--- src/rtl/dot_accum_stage_if.sv ---
// dot_accum_stage_if: partial-sum input and final-sum output bundle between adder tree and comb stage
interface dot_accum_stage_if #(
    parameter int bitwidth = 32
);
    logic [bitwidth-1:0] psum_in;
    logic                psum_valid;
    logic                flush;
    logic [bitwidth-1:0] data_out;
    logic                valid;
    logic                ovf;
    logic                busy;

    modport master (
        output psum_in, psum_valid, flush,
        input  data_out, valid, ovf, busy
    );

    modport slave (
        input  psum_in, psum_valid, flush,
        output data_out, valid, ovf, busy
    );
endinterface

--- src/rtl/dot_accum_stage.sv ---
// dot_accum_stage: saturating accumulation of NUM_CHUNKS signed partial sums into one pulsed result
module dot_accum_stage #(
    parameter int bitwidth   = 32,
    parameter int NUM_CHUNKS = 4
) (
    input logic              clk,
    input logic              rst_n,
    dot_accum_stage_if.slave bus
);
    localparam int CNT_W = $clog2(NUM_CHUNKS) + 1;
    localparam logic [bitwidth-1:0] SAT_MAX = {1'b0, {(bitwidth-1){1'b1}}};
    localparam logic [bitwidth-1:0] SAT_MIN = {1'b1, {(bitwidth-1){1'b0}}};

    typedef enum logic {IDLE, ACCUM} state_t;

    state_t              state, state_nxt;
    logic [bitwidth-1:0] acc, acc_nxt;
    logic [CNT_W-1:0]    cnt, cnt_nxt;
    logic                ovf_acc, ovf_acc_nxt;
    logic [bitwidth:0]   sum;
    logic [bitwidth-1:0] sat;
    logic                sat_hit, take, last, sticky, clear;

    // acc is zero in IDLE, so the first chunk goes through the same adder unchanged
    always_comb begin
        sum         = {acc[bitwidth-1], acc} + {bus.psum_in[bitwidth-1], bus.psum_in};
        sat_hit     = sum[bitwidth] != sum[bitwidth-1];
        sat         = sat_hit ? (sum[bitwidth] ? SAT_MIN : SAT_MAX) : sum[bitwidth-1:0];
        take        = bus.psum_valid & ~bus.flush;
        last        = take & (cnt == CNT_W'(NUM_CHUNKS - 1));
        sticky      = ((state == ACCUM) & ovf_acc) | sat_hit;
        clear       = bus.flush | last;
        state_nxt   = clear ? IDLE : take ? ACCUM : state;
        acc_nxt     = clear ? '0 : take ? sat : acc;
        cnt_nxt     = clear ? '0 : take ? cnt + CNT_W'(1) : cnt;
        ovf_acc_nxt = clear ? 1'b0 : take ? sticky : ovf_acc;
    end

    always_ff @(posedge clk or negedge rst_n) begin
        if (!rst_n) begin
            state        <= IDLE;
            acc          <= '0;
            cnt          <= '0;
            ovf_acc      <= 1'b0;
            bus.data_out <= '0;
            bus.valid    <= 1'b0;
            bus.ovf      <= 1'b0;
        end else begin
            state     <= state_nxt;
            acc       <= acc_nxt;
            cnt       <= cnt_nxt;
            ovf_acc   <= ovf_acc_nxt;
            bus.valid <= last;
            if (last) begin
                bus.data_out <= sat;
                bus.ovf      <= sticky;
            end
        end
    end

    assign bus.busy = state == ACCUM;
endmodule

--- src/flat_wrapper.sv ---
// flat-port wrapper written by rule: the top's interface ports become plain ports
module dot_accum_stage_flat 
#(
    parameter int bitwidth   = 32,
    parameter int NUM_CHUNKS = 4
)
  (clk, rst_n, bus_psum_in, bus_psum_valid, bus_flush, bus_data_out, bus_valid, bus_ovf, bus_busy);
  dot_accum_stage_if #(.bitwidth(bitwidth)) bus_i ();
  input logic clk;
  input logic rst_n;
  input wire logic [$bits(bus_i.psum_in)-1:0] bus_psum_in;
  input wire logic [$bits(bus_i.psum_valid)-1:0] bus_psum_valid;
  input wire logic [$bits(bus_i.flush)-1:0] bus_flush;
  output wire logic [$bits(bus_i.data_out)-1:0] bus_data_out;
  output wire logic [$bits(bus_i.valid)-1:0] bus_valid;
  output wire logic [$bits(bus_i.ovf)-1:0] bus_ovf;
  output wire logic [$bits(bus_i.busy)-1:0] bus_busy;
  assign bus_i.psum_in = bus_psum_in;
  assign bus_i.psum_valid = bus_psum_valid;
  assign bus_i.flush = bus_flush;
  assign bus_data_out = bus_i.data_out;
  assign bus_valid = bus_i.valid;
  assign bus_ovf = bus_i.ovf;
  assign bus_busy = bus_i.busy;
  dot_accum_stage #(.bitwidth(bitwidth), .NUM_CHUNKS(NUM_CHUNKS)) u_core (.clk(clk), .rst_n(rst_n), .bus(bus_i));
endmodule
--- config.mk ---
export PLATFORM = asap7
export DESIGN_NAME = dot_accum_stage_flat
export DESIGN_NICKNAME = d
export VERILOG_FILES = /design/src/rtl/dot_accum_stage_if.sv /design/src/rtl/dot_accum_stage.sv /design/src/flat_wrapper.sv
export SDC_FILE = /design/constraint.sdc
export NUM_CORES = 1
export LEC_CHECK = 0
export BUFFER_PORTS_ARGS = -buffer_cell BUFx2_ASAP7_75t_R
export CAP_MARGIN = 20
export CORE_ASPECT_RATIO = 1.25
export CORE_UTILIZATION = 50
export CORNER = BC
export CTS_CLUSTER_DIAMETER = 8
export DETAILED_ROUTE_END_ITERATION = 10
export PLACE_DENSITY = 0.81
export SLEW_MARGIN = 30
export SYNTH_ARGS = -nofsm -noshare
export SYNTH_HDL_FRONTEND = slang
export SYNTH_SLANG_ARGS = --single-unit
export TNS_END_PERCENT = 50
--- constraint.sdc ---
# times in ps, capacitances in fF
create_clock -name clk -period 360 [get_ports clk]
set_input_delay 36 -clock clk [delete_from_list [all_inputs] [get_ports clk]]
set_output_delay 36 -clock clk [all_outputs]
set_load 3 [all_outputs]
== Word level (Yosys, flattened, before mapping) ==
Index checks and enable logic that the tools add are counted.

* Bits in latches: 0
* Memories kept: 0
* Logic and storage cells: 28
* ROM bits: 0
* Bits in writable memories: 0
* Flip-flop bits (word level): 71
* Bits of input ports: 36

* $add $sub $neg: 2
* Divide/modulo/power cells: 0
* Reduce and logical (&&, ||, !) cells: 1
* Multiply operators: 0
* Shifts and indexed selects: 0
* Mux-type cells: 10
* Equal/unequal tests: 2
* Bitwise logic cells: 6
* $lt $le $gt $ge: 0

{| class="wikitable"
|+ Operators with widths
! kind !! count
|-
| 32-bit two-way mux || 4
|-
| 32-bit by 32-bit adder with 33-bit output || 1
|-
| 3-bit two-way mux || 2
|-
| 1-bit two-way mux || 4
|-
| 3-bit by 1-bit adder with 3-bit output (second input constant) || 1
|-
| 1-bit AND || 3
|-
| 3-bit by 2-bit == test with 1-bit output (second input constant) || 1
|-
| 1-bit bitwise OR || 2
|-
| 2-bit nonzero test || 1
|-
| 1-bit != test || 1
|-
| 1-bit NOT || 1
|}

== Longest topological paths before layout ==
Gate-level depths: netlist of run 1.

* Word-level depth: 5
* Depth in mapped cells: 18
* Gate-level depth less buffers: 16

== Worst setup path before layout of run 1 ==
Ideal clock, no wire load.

* Path type: reg2reg
* Start point: register u_core.acc[3]
* End point: register u_core.acc[27]
* Period minus slack after synthesis: 403.9 ps
* Slack: -43.9 ps
* Cell stages (with the launch flop): 18
* Setup time: 15.7 ps
* Required time: 344.3 ps
* Data arrival time: 388.3 ps
* Buffers on the path: 2
* Path through: DFFASRHQNx1 -> INVx1 -> AND2x2 -> MAJx2 -> AO21x2 -> OA211x2 -> OA31x2 -> OA21x2 -> NOR2x1 -> OAI21x1 -> AO21x1 -> FAx1 -> BUFx2 -> AND2x2 -> BUFx2 -> OR5x1 -> OA211x2 -> OAI22x1

* Longest elaborated chain between the ends: 5
* Elaborated cells on any way between the ends: 6

{| class="wikitable"
|+ Ends and longest elaborated chain
! item !! line !! text
|-
| from (decl) || dot_accum_stage.sv:17 || <nowiki>logic [bitwidth-1:0] acc, acc_nxt;</nowiki>
|-
| from (signal assigned) || dot_accum_stage.sv:50 || <nowiki>acc <= acc_nxt;</nowiki>
|-
| 32-bit by 32-bit adder with 33-bit output (*) || dot_accum_stage.sv:26 || <nowiki>sum = {acc[bitwidth-1], acc} + {bus.psum_in[bitwidth-1], bus.psum_in};</nowiki>
|-
| 32-bit two-way mux or 1-bit != test (tied branches) || dot_accum_stage.sv:28, dot_accum_stage.sv:27 ||
|-
| 32-bit two-way mux (*) || dot_accum_stage.sv:28 || <nowiki>sat = sat_hit ? (sum[bitwidth] ? SAT_MIN : SAT_MAX) : sum[bitwidth-1:0];</nowiki>
|-
| 32-bit two-way mux (*) (2 in series) || dot_accum_stage.sv:34 || <nowiki>acc_nxt = clear ? '0 : take ? sat : acc;</nowiki>
|}

Every way passes the cells marked *; elsewhere a longest branch is shown, timed or not. The select of a mux whose other input is x is not followed.
A chain may end at the register's enable or synchronous reset.

== Worst setup path in the final report of run 1 ==
* Start point: register u_core.acc[9]
* End point: register u_core.acc[27]

The elaborated chain is that of the path after synthesis.

==> out/summary.json, run 1 <==
{
  "status": {"value": "finished with violations"},
  "failed_checks": {"value": "negative setup slack"},
  "post_drt_wl_per_cell": {"value": 2.03, "unit": "um"},
  "coreArea": {"value": 154, "unit": "sq um"},
  "final_max_slew_viol_count": {"value": 0},
  "drtIter0Drc": {"value": 122},
  "clock_tree.htree_level_count": {"value": 3},
  "synthesis.area": {"value": 79.1, "unit": "sq um"},
  "timing.setup.critical_path_class": {"value": "flip-flop to flip-flop"},
  "track_usage": {"value": 0.108},
  "grt_max_degree": {"value": 32},
  "clock_tree_from_tritoncts": {"value": "done"},
  "cts.reportedPaths.clkPinSlew": {"value": 20, "unit": "ps"},
  "worst_slack": {"value": -27.6, "unit": "ps"},
  "commonest_cells_after_routing_fill_and_taps_aside": {"value": "BUFx3_ASAP7_75t_R (101), INVx1_ASAP7_75t_R (78), BUFx2_ASAP7_75t_R (71), DFFASRHQNx1_ASAP7_75t_R (71), TIEHIx1_ASAP7_75t_R (71)"},
  "critical_path_cell_by_cell": {"value": "INVx1 > AND2x2 > MAJx2 > MAJx2 > MAJx2 > OA31x2 > OA21x2 > NOR2x2 > OAI21x1 > AO21x1 > FAx1 > BUFx3 > AND2x4 > OR4x1 > AND3x1 > OA211x2 > OAI22x1"},
  "seq_power_share": {"value": 0.202},
  "timing.critical_path.buf_inv": {"value": 2},
  "floorplan.initialDensity": {"value": 0.514},
  "power.leakage": {"value": 0.0619, "unit": "uW"},
  "sw_frac_of_total": {"value": 0.401},
  "cp_common_cell": {"value": "MAJx2_ASAP7_75t_R"},
  "clk_latency": {"value": 50, "unit": "ps"},
  "post_route_cells_drive_above_1_share": {"value": 0.531},
  "synthFlopType": {"value": "DFFASRHQNx1_ASAP7_75t_R"},
  "detail_route.vias_per_cell": {"value": 6.97},
  "final_common_cell": {"value": "BUFx3_ASAP7_75t_R"},
  "finalClockSkew": {"value": 3.53, "unit": "ps"},
  "synth.yosys.seq_area_share": {"value": 0.340},
  "grt_remaining_overflow": {"value": 0},
  "worst_path_max_delay_cell": {"value": "DFFASRHQNx1_ASAP7_75t_R"},
  "yosys_register_bits": {"value": 71},
  "postRouteAntennaNets": {"value": 0},
  "clkSinkCount": {"value": 71},
  "dieWidth": {"value": 13.2, "unit": "um"},
  "final_hold_viol_count": {"value": 0},
  "maximum_capacitance_violations": {"value": 0},
  "detailed_place_hpwl": {"value": 1500, "unit": "um"},
  "finish.net_count": {"value": 861},
  "first_pass_iters": {"value": 4},
  "worstHoldPathType": {"value": "primary input to asynchronous set/reset pin"},
  "worst_hold_slack": {"value": 7.88, "unit": "ps"},
  "relSlewSlack": {"value": 0.654},
  "cts_max_path_buffers": {"value": 2},
  "grt_setup_unrepaired": {"value": "yes"},
  "antennaDiodeCount": {"value": 0},
  "detail_route.wirelength": {"value": 1890, "unit": "um"},
  "number_of_buffers_inserted_during_clock_tree_synthesis": {"value": 9},
  "fmaxAchievable": {"value": 2580, "unit": "MHz"},
  "grt_first_pass_wirelength": {"value": 2940, "unit": "um"},
  "comb_power_share": {"value": 0.696},
  "share_of_synthesized_registers_carrying_an_async_set_or_reset": {"value": 1.00},
  "yosysUniqueCellTypes": {"value": 38},
  "die_area": {"value": 213, "unit": "sq um"},
  "setup-tns-final": {"value": -966, "unit": "ps"},
  "period_needed": {"value": 388, "unit": "ps"},
  "vias_in_the_first_global_route": {"value": 6055},
  "placementRows": {"value": 51},
  "power_frac_clock": {"value": 0.101},
  "port_buffers": {"value": 70},
  "power_switching": {"value": 866, "unit": "uW"},
  "power.internal": {"value": 1300, "unit": "uW"},
  "number_of_endpoints_failing_setup_at_the_final_stage": {"value": 57},
  "io_pins": {"value": 71},
  "critPathMaxStageDelay": {"value": 50, "unit": "ps"},
  "crit_path_leading_delay_family": {"value": "compound AO/OA/AOI/OAI gates"},
  "synthCells": {"value": 576},
  "post_place_setup_slack": {"value": -43.4, "unit": "ps"},
  "worst_setup_path_start_kind": {"value": "flip-flop"},
  "via_count": {"value": 6482},
  "gp_routability_congestion": {"value": 0.621},
  "timing.critical_path.required": {"value": 395, "unit": "ps"},
  "die_height": {"value": 16.1, "unit": "um"},
  "cp-end-kind": {"value": "flip-flop"},
  "post-route-drc-count": {"value": 0},
  "synth-warning-count": {"value": 1},
  "highest_fanout_seen_on_the_critical_path": {"value": 6},
  "worst_ep_arrival_time": {"value": 423, "unit": "ps"},
  "cts_root_buf": {"value": "BUFx4_ASAP7_75t_R"},
  "tightestPinTransition": {"value": 111, "unit": "ps"},
  "postSynthAreaPerCell": {"value": 0.137, "unit": "sq um"},
  "fin_crit_sh": {"value": 1.08},
  "power.density_cell_area": {"value": 21000, "unit": "nW/um^2"},
  "signed_area_change_from_the_synthesized_netlist_to_the_final_layout": {"value": 30.0, "unit": "%"},
  "vdd.ir_drop.worst": {"value": 10.1, "unit": "mV"}
}
-- registers in the layout, indices dropped and copies added, names as in the netlist --
register             flops
u_core.ovf_acc           1
u_core.bus.busy          1
u_core.cnt               3
u_core.acc              32
u_core.bus.ovf           1
u_core.bus.valid         1
u_core.bus.data_out     32
-- metrics by stage --
stage	area [sq um]	power, uW	utilization	cells
after CTS	102	2110	0.661	922
final	103	2160	0.668	930
after global routing	103	2220	0.668	930
after global placement	97.7	1820	0.635	896
after floorplan	82.7	1500	-	646
after detailed placement	98.3	1840	0.638	898
-- power groups by stage --
stage	Combinational [uW]	Sequential (uW)	Clock, uW
2_1_floorplan	1060	445	0
3_3_place_gp	1370	445	0
3_5_place_dp	1390	447	0
4_1_cts	1450	438	220
5_1_grt	1550	443	230
6_report	1510	437	219
-- kinds of logic (layout without fill, tap and decap cells) --
kind of cell             count (synthesis)  count (layout)  share of synthesized area
AO/OA/AOI/OAI                          178             178                      0.270
AND/OR/NAND/NOR                        141             142                      0.160
buffers and inverters                  100             281                     0.0644
flip-flops                              71              71                      0.340
XOR/XNOR                                61              61                      0.124
adder cells (fa/ha/maj)                 24              24                     0.0417
other                                    1              71                   0.000553
-- final timing paths --
path	start	end	depth (start not counted)	slack (ps)
min in group clk	bus_psum_valid	u_core.cnt[0]$_DFFE_PN0P_	3	14
setup reg to reg	u_core.acc[9]$_DFFE_PN0P_	u_core.acc[27]$_DFFE_PN0P_	17	-28
setup / recovery	u_core.acc[9]$_DFFE_PN0P_	u_core.acc[27]$_DFFE_PN0P_	17	-28
hold / removal	rst_n	u_core.acc[23]$_DFFE_PN0P_	2	8
max in group asynchronous	rst_n	u_core.cnt[0]$_DFFE_PN0P_	3	291
hold reg to reg	u_core.ovf_acc$_DFFE_PN0P_	u_core.ovf_acc$_DFFE_PN0P_	1	38
-- repair_timing --
item	CTS	global route
endpoints found under the hold margin	3	0
gates resized for setup	15	5
setup buffers	6	8
setup endpoints to repair	60	60
hold buffers	1	0
pin swaps	17	10
gates cloned	1	1
-- Yosys cell counts (all sizes together), types with 6 or more instances --
library cell	n	area, sq um
AND2	48	4.20
AND3	12	1.05
AND4	6	0.612
AO21	35	3.08
AO221	14	2.06
AO32	8	0.933
AOI21	17	1.98
BUF	20	1.53
DFFASRHQN	71	26.9
INV	80	3.56
MAJ	22	2.89
NAND2	22	1.92
NOR2	20	1.75
OA21	47	4.80
OA211	19	2.22
OAI22	20	2.92
OR2	20	1.75
OR3	9	0.787
XNOR2	47	7.54
XOR2	14	2.25
-- worst register-to-register path, stage by stage, from the launching register on --
cell and delay [ps]:
DFFASRHQNx1_ASAP7_75t_R 50, INVx1_ASAP7_75t_R 12, AND2x2_ASAP7_75t_R 17, MAJx2_ASAP7_75t_R 22, MAJx2_ASAP7_75t_R 21, MAJx2_ASAP7_75t_R 21, OA31x2_ASAP7_75t_R 19, OA21x2_ASAP7_75t_R 21
NOR2x2_ASAP7_75t_R 9, OAI21x1_ASAP7_75t_R 7, AO21x1_ASAP7_75t_R 20, FAx1_ASAP7_75t_R 37, BUFx3_ASAP7_75t_R 20, AND2x4_ASAP7_75t_R 19, OR4x1_ASAP7_75t_R 27, AND3x1_ASAP7_75t_R 12
OA211x2_ASAP7_75t_R 28, OAI22x1_ASAP7_75t_R 11
-- area by class of cell --
class / instances / area, sq um
Sequential cell: 71 / 26.9
Tie cell: 71 / 3.11
Inverter: 80 / 3.60
Multi-Input combinational cell: 405 / 47.8
Timing Repair Buffer: 185 / 16.2
Tap cell: 102 / 2.97
Clock buffer: 10 / 1.15
Fill cell: 760 / 51.1
Clock inverter: 6 / 1.02
-- layer usage --
layer / global-route usage / up-vias / wire (um)
M7: 0 / - / 0
M6: 0 / 0 / 0
M5: 0.0399 / 0 / 89
M4: 0.0232 / 78 / 182
M3: 0.248 / 456 / 1050
M2: 0.211 / 3553 / 574
M1: - / 2395 / -
No activity file was read; power rests on OpenSTA's default activity.
==> inputs of run 2 (changes only) <==
--- a/config.mk
+++ b/config.mk
@@ -13,6 +13,7 @@
 export CTS_CLUSTER_DIAMETER = 8
 export DETAILED_ROUTE_END_ITERATION = 10
 export PLACE_DENSITY = 0.81
+export RECOVER_POWER = 25
 export SLEW_MARGIN = 30
 export SYNTH_ARGS = -nofsm -noshare
 export SYNTH_HDL_FRONTEND = slang
==> out/summary.json, run 2 (synthesis gave the netlist of run 1 again) <==
{
  "fin_crit_sh": {"value": 1.08, "change": "-0.00157"},
  "tightestPinTransition": {"value": 111, "unit": "ps", "change": "+0.474 ps"},
  "commonest_cells_after_routing_fill_and_taps_aside": {"value": "BUFx3_ASAP7_75t_R (101), INVx1_ASAP7_75t_R (78), BUFx2_ASAP7_75t_R (72)"},
  "placementRows": {"value": 51, "change": "unchanged"},
  "stdcell_count": {"value": 930, "change": "unchanged"},
  "worst_path_max_delay_cell": {"value": "DFFASRHQNx1_ASAP7_75t_R"},
  "detailed_place_hpwl": {"value": 1500, "unit": "um", "change": "unchanged"},
  "grt-busiest-layer": {"value": "M3"},
  "m3RoutedLength": {"value": 1050, "unit": "um", "change": "+0.48%"},
  "critical_path_cell_by_cell": {"value": "INVx1 > AND2x2 > MAJx2 > MAJx2 > MAJx2 > OA31x2 > OA21x2 > NOR2x2 > OAI21x1 > AO21x1 > FAx1 > BUFx3 > AND2x4 > OR4x1 > AND3x1 > OA211x2 > OAI22x1"},
  "clock_tree.htree_level_count": {"value": 3, "change": "unchanged"},
  "cts_root_buf": {"value": "BUFx4_ASAP7_75t_R"},
  "antennaDiodeCount": {"value": 0, "change": "unchanged"},
  "globalRoutem2Util": {"value": 0.211, "change": "unchanged"},
  "worst_setup_path_start_kind": {"value": "flip-flop"},
  "finalClockSkew": {"value": 3.55, "unit": "ps", "change": "+0.0213 ps"},
  "vdd.ir_drop.worst": {"value": 10.1, "unit": "mV", "change": "+0.19%"},
  "final_common_cell": {"value": "BUFx3_ASAP7_75t_R"},
  "period_needed": {"value": 387, "unit": "ps", "change": "-0.567 ps"},
  "finish.net_count": {"value": 861, "change": "unchanged"},
  "port_buffers": {"value": 70, "change": "unchanged"},
  "grt.m3_usage": {"value": 0.248, "change": "unchanged"},
  "timing.setup.critical_path_class": {"value": "flip-flop to flip-flop"},
  "post_drt_wl_per_cell": {"value": 2.04, "unit": "um", "change": "+0.21%"},
  "grt_setup_unrepaired": {"value": "yes"},
  "signed_area_change_from_the_synthesized_netlist_to_the_final_layout": {"value": 29.7, "unit": "%"},
  "clkSinkCount": {"value": 71, "change": "unchanged"},
  "io_pins": {"value": 71, "change": "unchanged"},
  "track_usage": {"value": 0.108, "change": "unchanged"},
  "drtIter0Drc": {"value": 129, "change": "+5.7%"},
  "status": {"value": "finished with violations"},
  "cp_common_cell": {"value": "MAJx2_ASAP7_75t_R"},
  "timing.critical_path.required": {"value": 395, "unit": "ps", "change": "about the same"},
  "worst_slack": {"value": -27.1, "unit": "ps", "change": "+0.567 ps"},
  "power.leakage": {"value": 0.0616, "unit": "uW", "change": "-0.46%"},
  "coreArea": {"value": 154, "unit": "sq um", "change": "unchanged"},
  "final_hold_viol_count": {"value": 0, "change": "unchanged"},
  "cts.reportedPaths.clkPinSlew": {"value": 20, "unit": "ps", "change": "about the same"},
  "relSlewSlack": {"value": 0.653, "change": "-0.00148"},
  "worst_ep_arrival_time": {"value": 422, "unit": "ps", "change": "about the same"},
  "grt_use_m4": {"value": 0.0232, "change": "unchanged"},
  "detail_route.vias_per_cell": {"value": 6.95, "change": "-0.22%"},
  "cts_max_path_buffers": {"value": 2, "change": "unchanged"},
  "die_height": {"value": 16.1, "unit": "um", "change": "unchanged"},
  "maximum_capacitance_violations": {"value": 0, "change": "unchanged"},
  "dp.cells": {"value": 898, "change": "unchanged"},
  "postLayoutCellArea": {"value": 103, "unit": "sq um", "change": "-0.24%"},
  "via_count": {"value": 6468, "change": "-0.22%"},
  "gp_routability_congestion": {"value": 0.621, "change": "unchanged"},
  "floorplan.initialDensity": {"value": 0.514, "change": "unchanged"},
  "post_dp_cell_area": {"value": 98.3, "unit": "sq um", "change": "unchanged"},
  "number_of_buffers_inserted_during_clock_tree_synthesis": {"value": 9, "change": "unchanged"},
  "die_area": {"value": 213, "unit": "sq um", "change": "unchanged"},
  "grt_remaining_overflow": {"value": 0, "change": "unchanged"},
  "largest_registers": {"value": "u_core.acc x32, u_core.bus.data_out x32, u_core.cnt x3"},
  "final_core_area_utilization": {"value": 0.666, "change": "-0.00161"},
  "dieWidth": {"value": 13.2, "unit": "um", "change": "unchanged"},
  "highest_fanout_seen_on_the_critical_path": {"value": 6, "change": "unchanged"},
  "m2Wirelength": {"value": 574, "unit": "um", "change": "unchanged"},
  "m4WireLength": {"value": 182, "unit": "um", "change": "unchanged"},
  "fmaxAchievable": {"value": 2580, "unit": "MHz", "change": "+0.15%"},
  "postRouteAntennaNets": {"value": 0, "change": "unchanged"},
  "worstHoldPathType": {"value": "primary input to asynchronous set/reset pin"},
  "grt_max_degree": {"value": 32, "change": "unchanged"},
  "clk_latency": {"value": 50, "unit": "ps", "change": "about the same"},
  "failed_checks": {"value": "negative setup slack"},
  "cp-end-kind": {"value": "flip-flop"},
  "post-route-drc-count": {"value": 0, "change": "unchanged"},
  "detail_route.wirelength": {"value": 1900, "unit": "um", "change": "+0.21%"},
  "final_max_slew_viol_count": {"value": 0, "change": "unchanged"},
  "first_pass_iters": {"value": 4, "change": "unchanged"},
  "power.density_cell_area": {"value": 21100, "unit": "nW/um^2", "change": "+0.16%"},
  "post_route_cells_drive_above_1_share": {"value": 0.531, "change": "unchanged"},
  "grt_first_pass_wirelength": {"value": 2940, "unit": "um", "change": "unchanged"},
  "critPathMaxStageDelay": {"value": 50, "unit": "ps", "change": "about the same"},
  "post_place_setup_slack": {"value": -43.4, "unit": "ps", "change": "unchanged"},
  "vias_in_the_first_global_route": {"value": 6055, "change": "unchanged"},
  "number_of_endpoints_failing_setup_at_the_final_stage": {"value": 57, "change": "unchanged"},
  "clock_tree_from_tritoncts": {"value": "done"}
}
-- run 2: cell count changes in the layout (fill, tap and decap cells not counted) --
cell / before / now
BUFx16f_ASAP7_75t_R: 1 / 0
BUFx2_ASAP7_75t_R: 71 / 72
-- run 2: per-stage QoR --
| stage | TNS [ps] | hold slack (ps) | power [uW] |
|---|---|---|---|
| after global routing | -1437 | 7.77 | 2220 |
| after detailed placement | -1602 | 38.1 | 1840 |
| after floorplan | -109 | 19.1 | 1500 |
| after CTS | -479 | 9.06 | 2110 |
| after global placement | -1397 | 37.7 | 1820 |
| final | -948 | 6.61 | 2160 |
-- run 2: critical path, delay by kind of cell, from the launching register on --
| family | cells | cell delay, ps |
|---|---|---|
| AO/OA/AOI/OAI | 6 | 106 |
| adder cells (fa/ha/maj) | 4 | 100 |
| buffers and inverters | 2 | 31 |
| flip-flops | 1 | 50 |
| AND/OR/NAND/NOR | 5 | 83 |
-- run 2: final timing paths --
path | start | to | slack, ps | cells past startpoint
setup reg to reg | u_core.acc[9]$_DFFE_PN0P_ | u_core.acc[27]$_DFFE_PN0P_ | -27 | 17
setup / recovery | u_core.acc[9]$_DFFE_PN0P_ | u_core.acc[27]$_DFFE_PN0P_ | -27 | 17
min in group clk | bus_psum_valid | u_core.cnt[0]$_DFFE_PN0P_ | 14 | 3
hold reg to reg | u_core.ovf_acc$_DFFE_PN0P_ | u_core.ovf_acc$_DFFE_PN0P_ | 39 | 1
hold / removal | rst_n | u_core.acc[23]$_DFFE_PN0P_ | 7 | 2
max in group asynchronous | rst_n | u_core.acc[8]$_DFFE_PN0P_ | 267 | 3
-- run 2: layout make-up --
class	count	area, sq um
fillers	759	51.4
multi-input cells	405	47.8
flip-flops and latches	71	26.9
repair buffers	185	16.0
inverters	80	3.60
tie cells	71	3.11
well taps	102	2.97
clock buffers	10	1.15
clock inverters	6	1.02
-- run 2: routing by layer --
| layer | part of all wire | vias up |
|---|---|---|
| M7 | 0 | - |
| M6 | 0 | 0 |
| M5 | 0.046 | 0 |
| M4 | 0.096 | 72 |
| M3 | 0.55 | 441 |
| M2 | 0.30 | 3560 |
| M1 | - | 2395 |
-- run 2: timing repair --
| action | 4_1_cts | 5_1_grt |
|---|---|---|
| endpoints found under the setup margin | 60 | 60 |
| resized for setup | 15 | 5 |
| setup buffers | 6 | 8 |
| hold buffers | 1 | 0 |
| pin swaps | 17 | 10 |
| hold endpoints to repair | 3 | 0 |
| gates cloned | 1 | 1 |
-- run 2: report_power, final --
part / switching [uW] / internal [uW]
logic: 680 / 823
clock network: 127 / 91.8
registers: 57.7 / 380
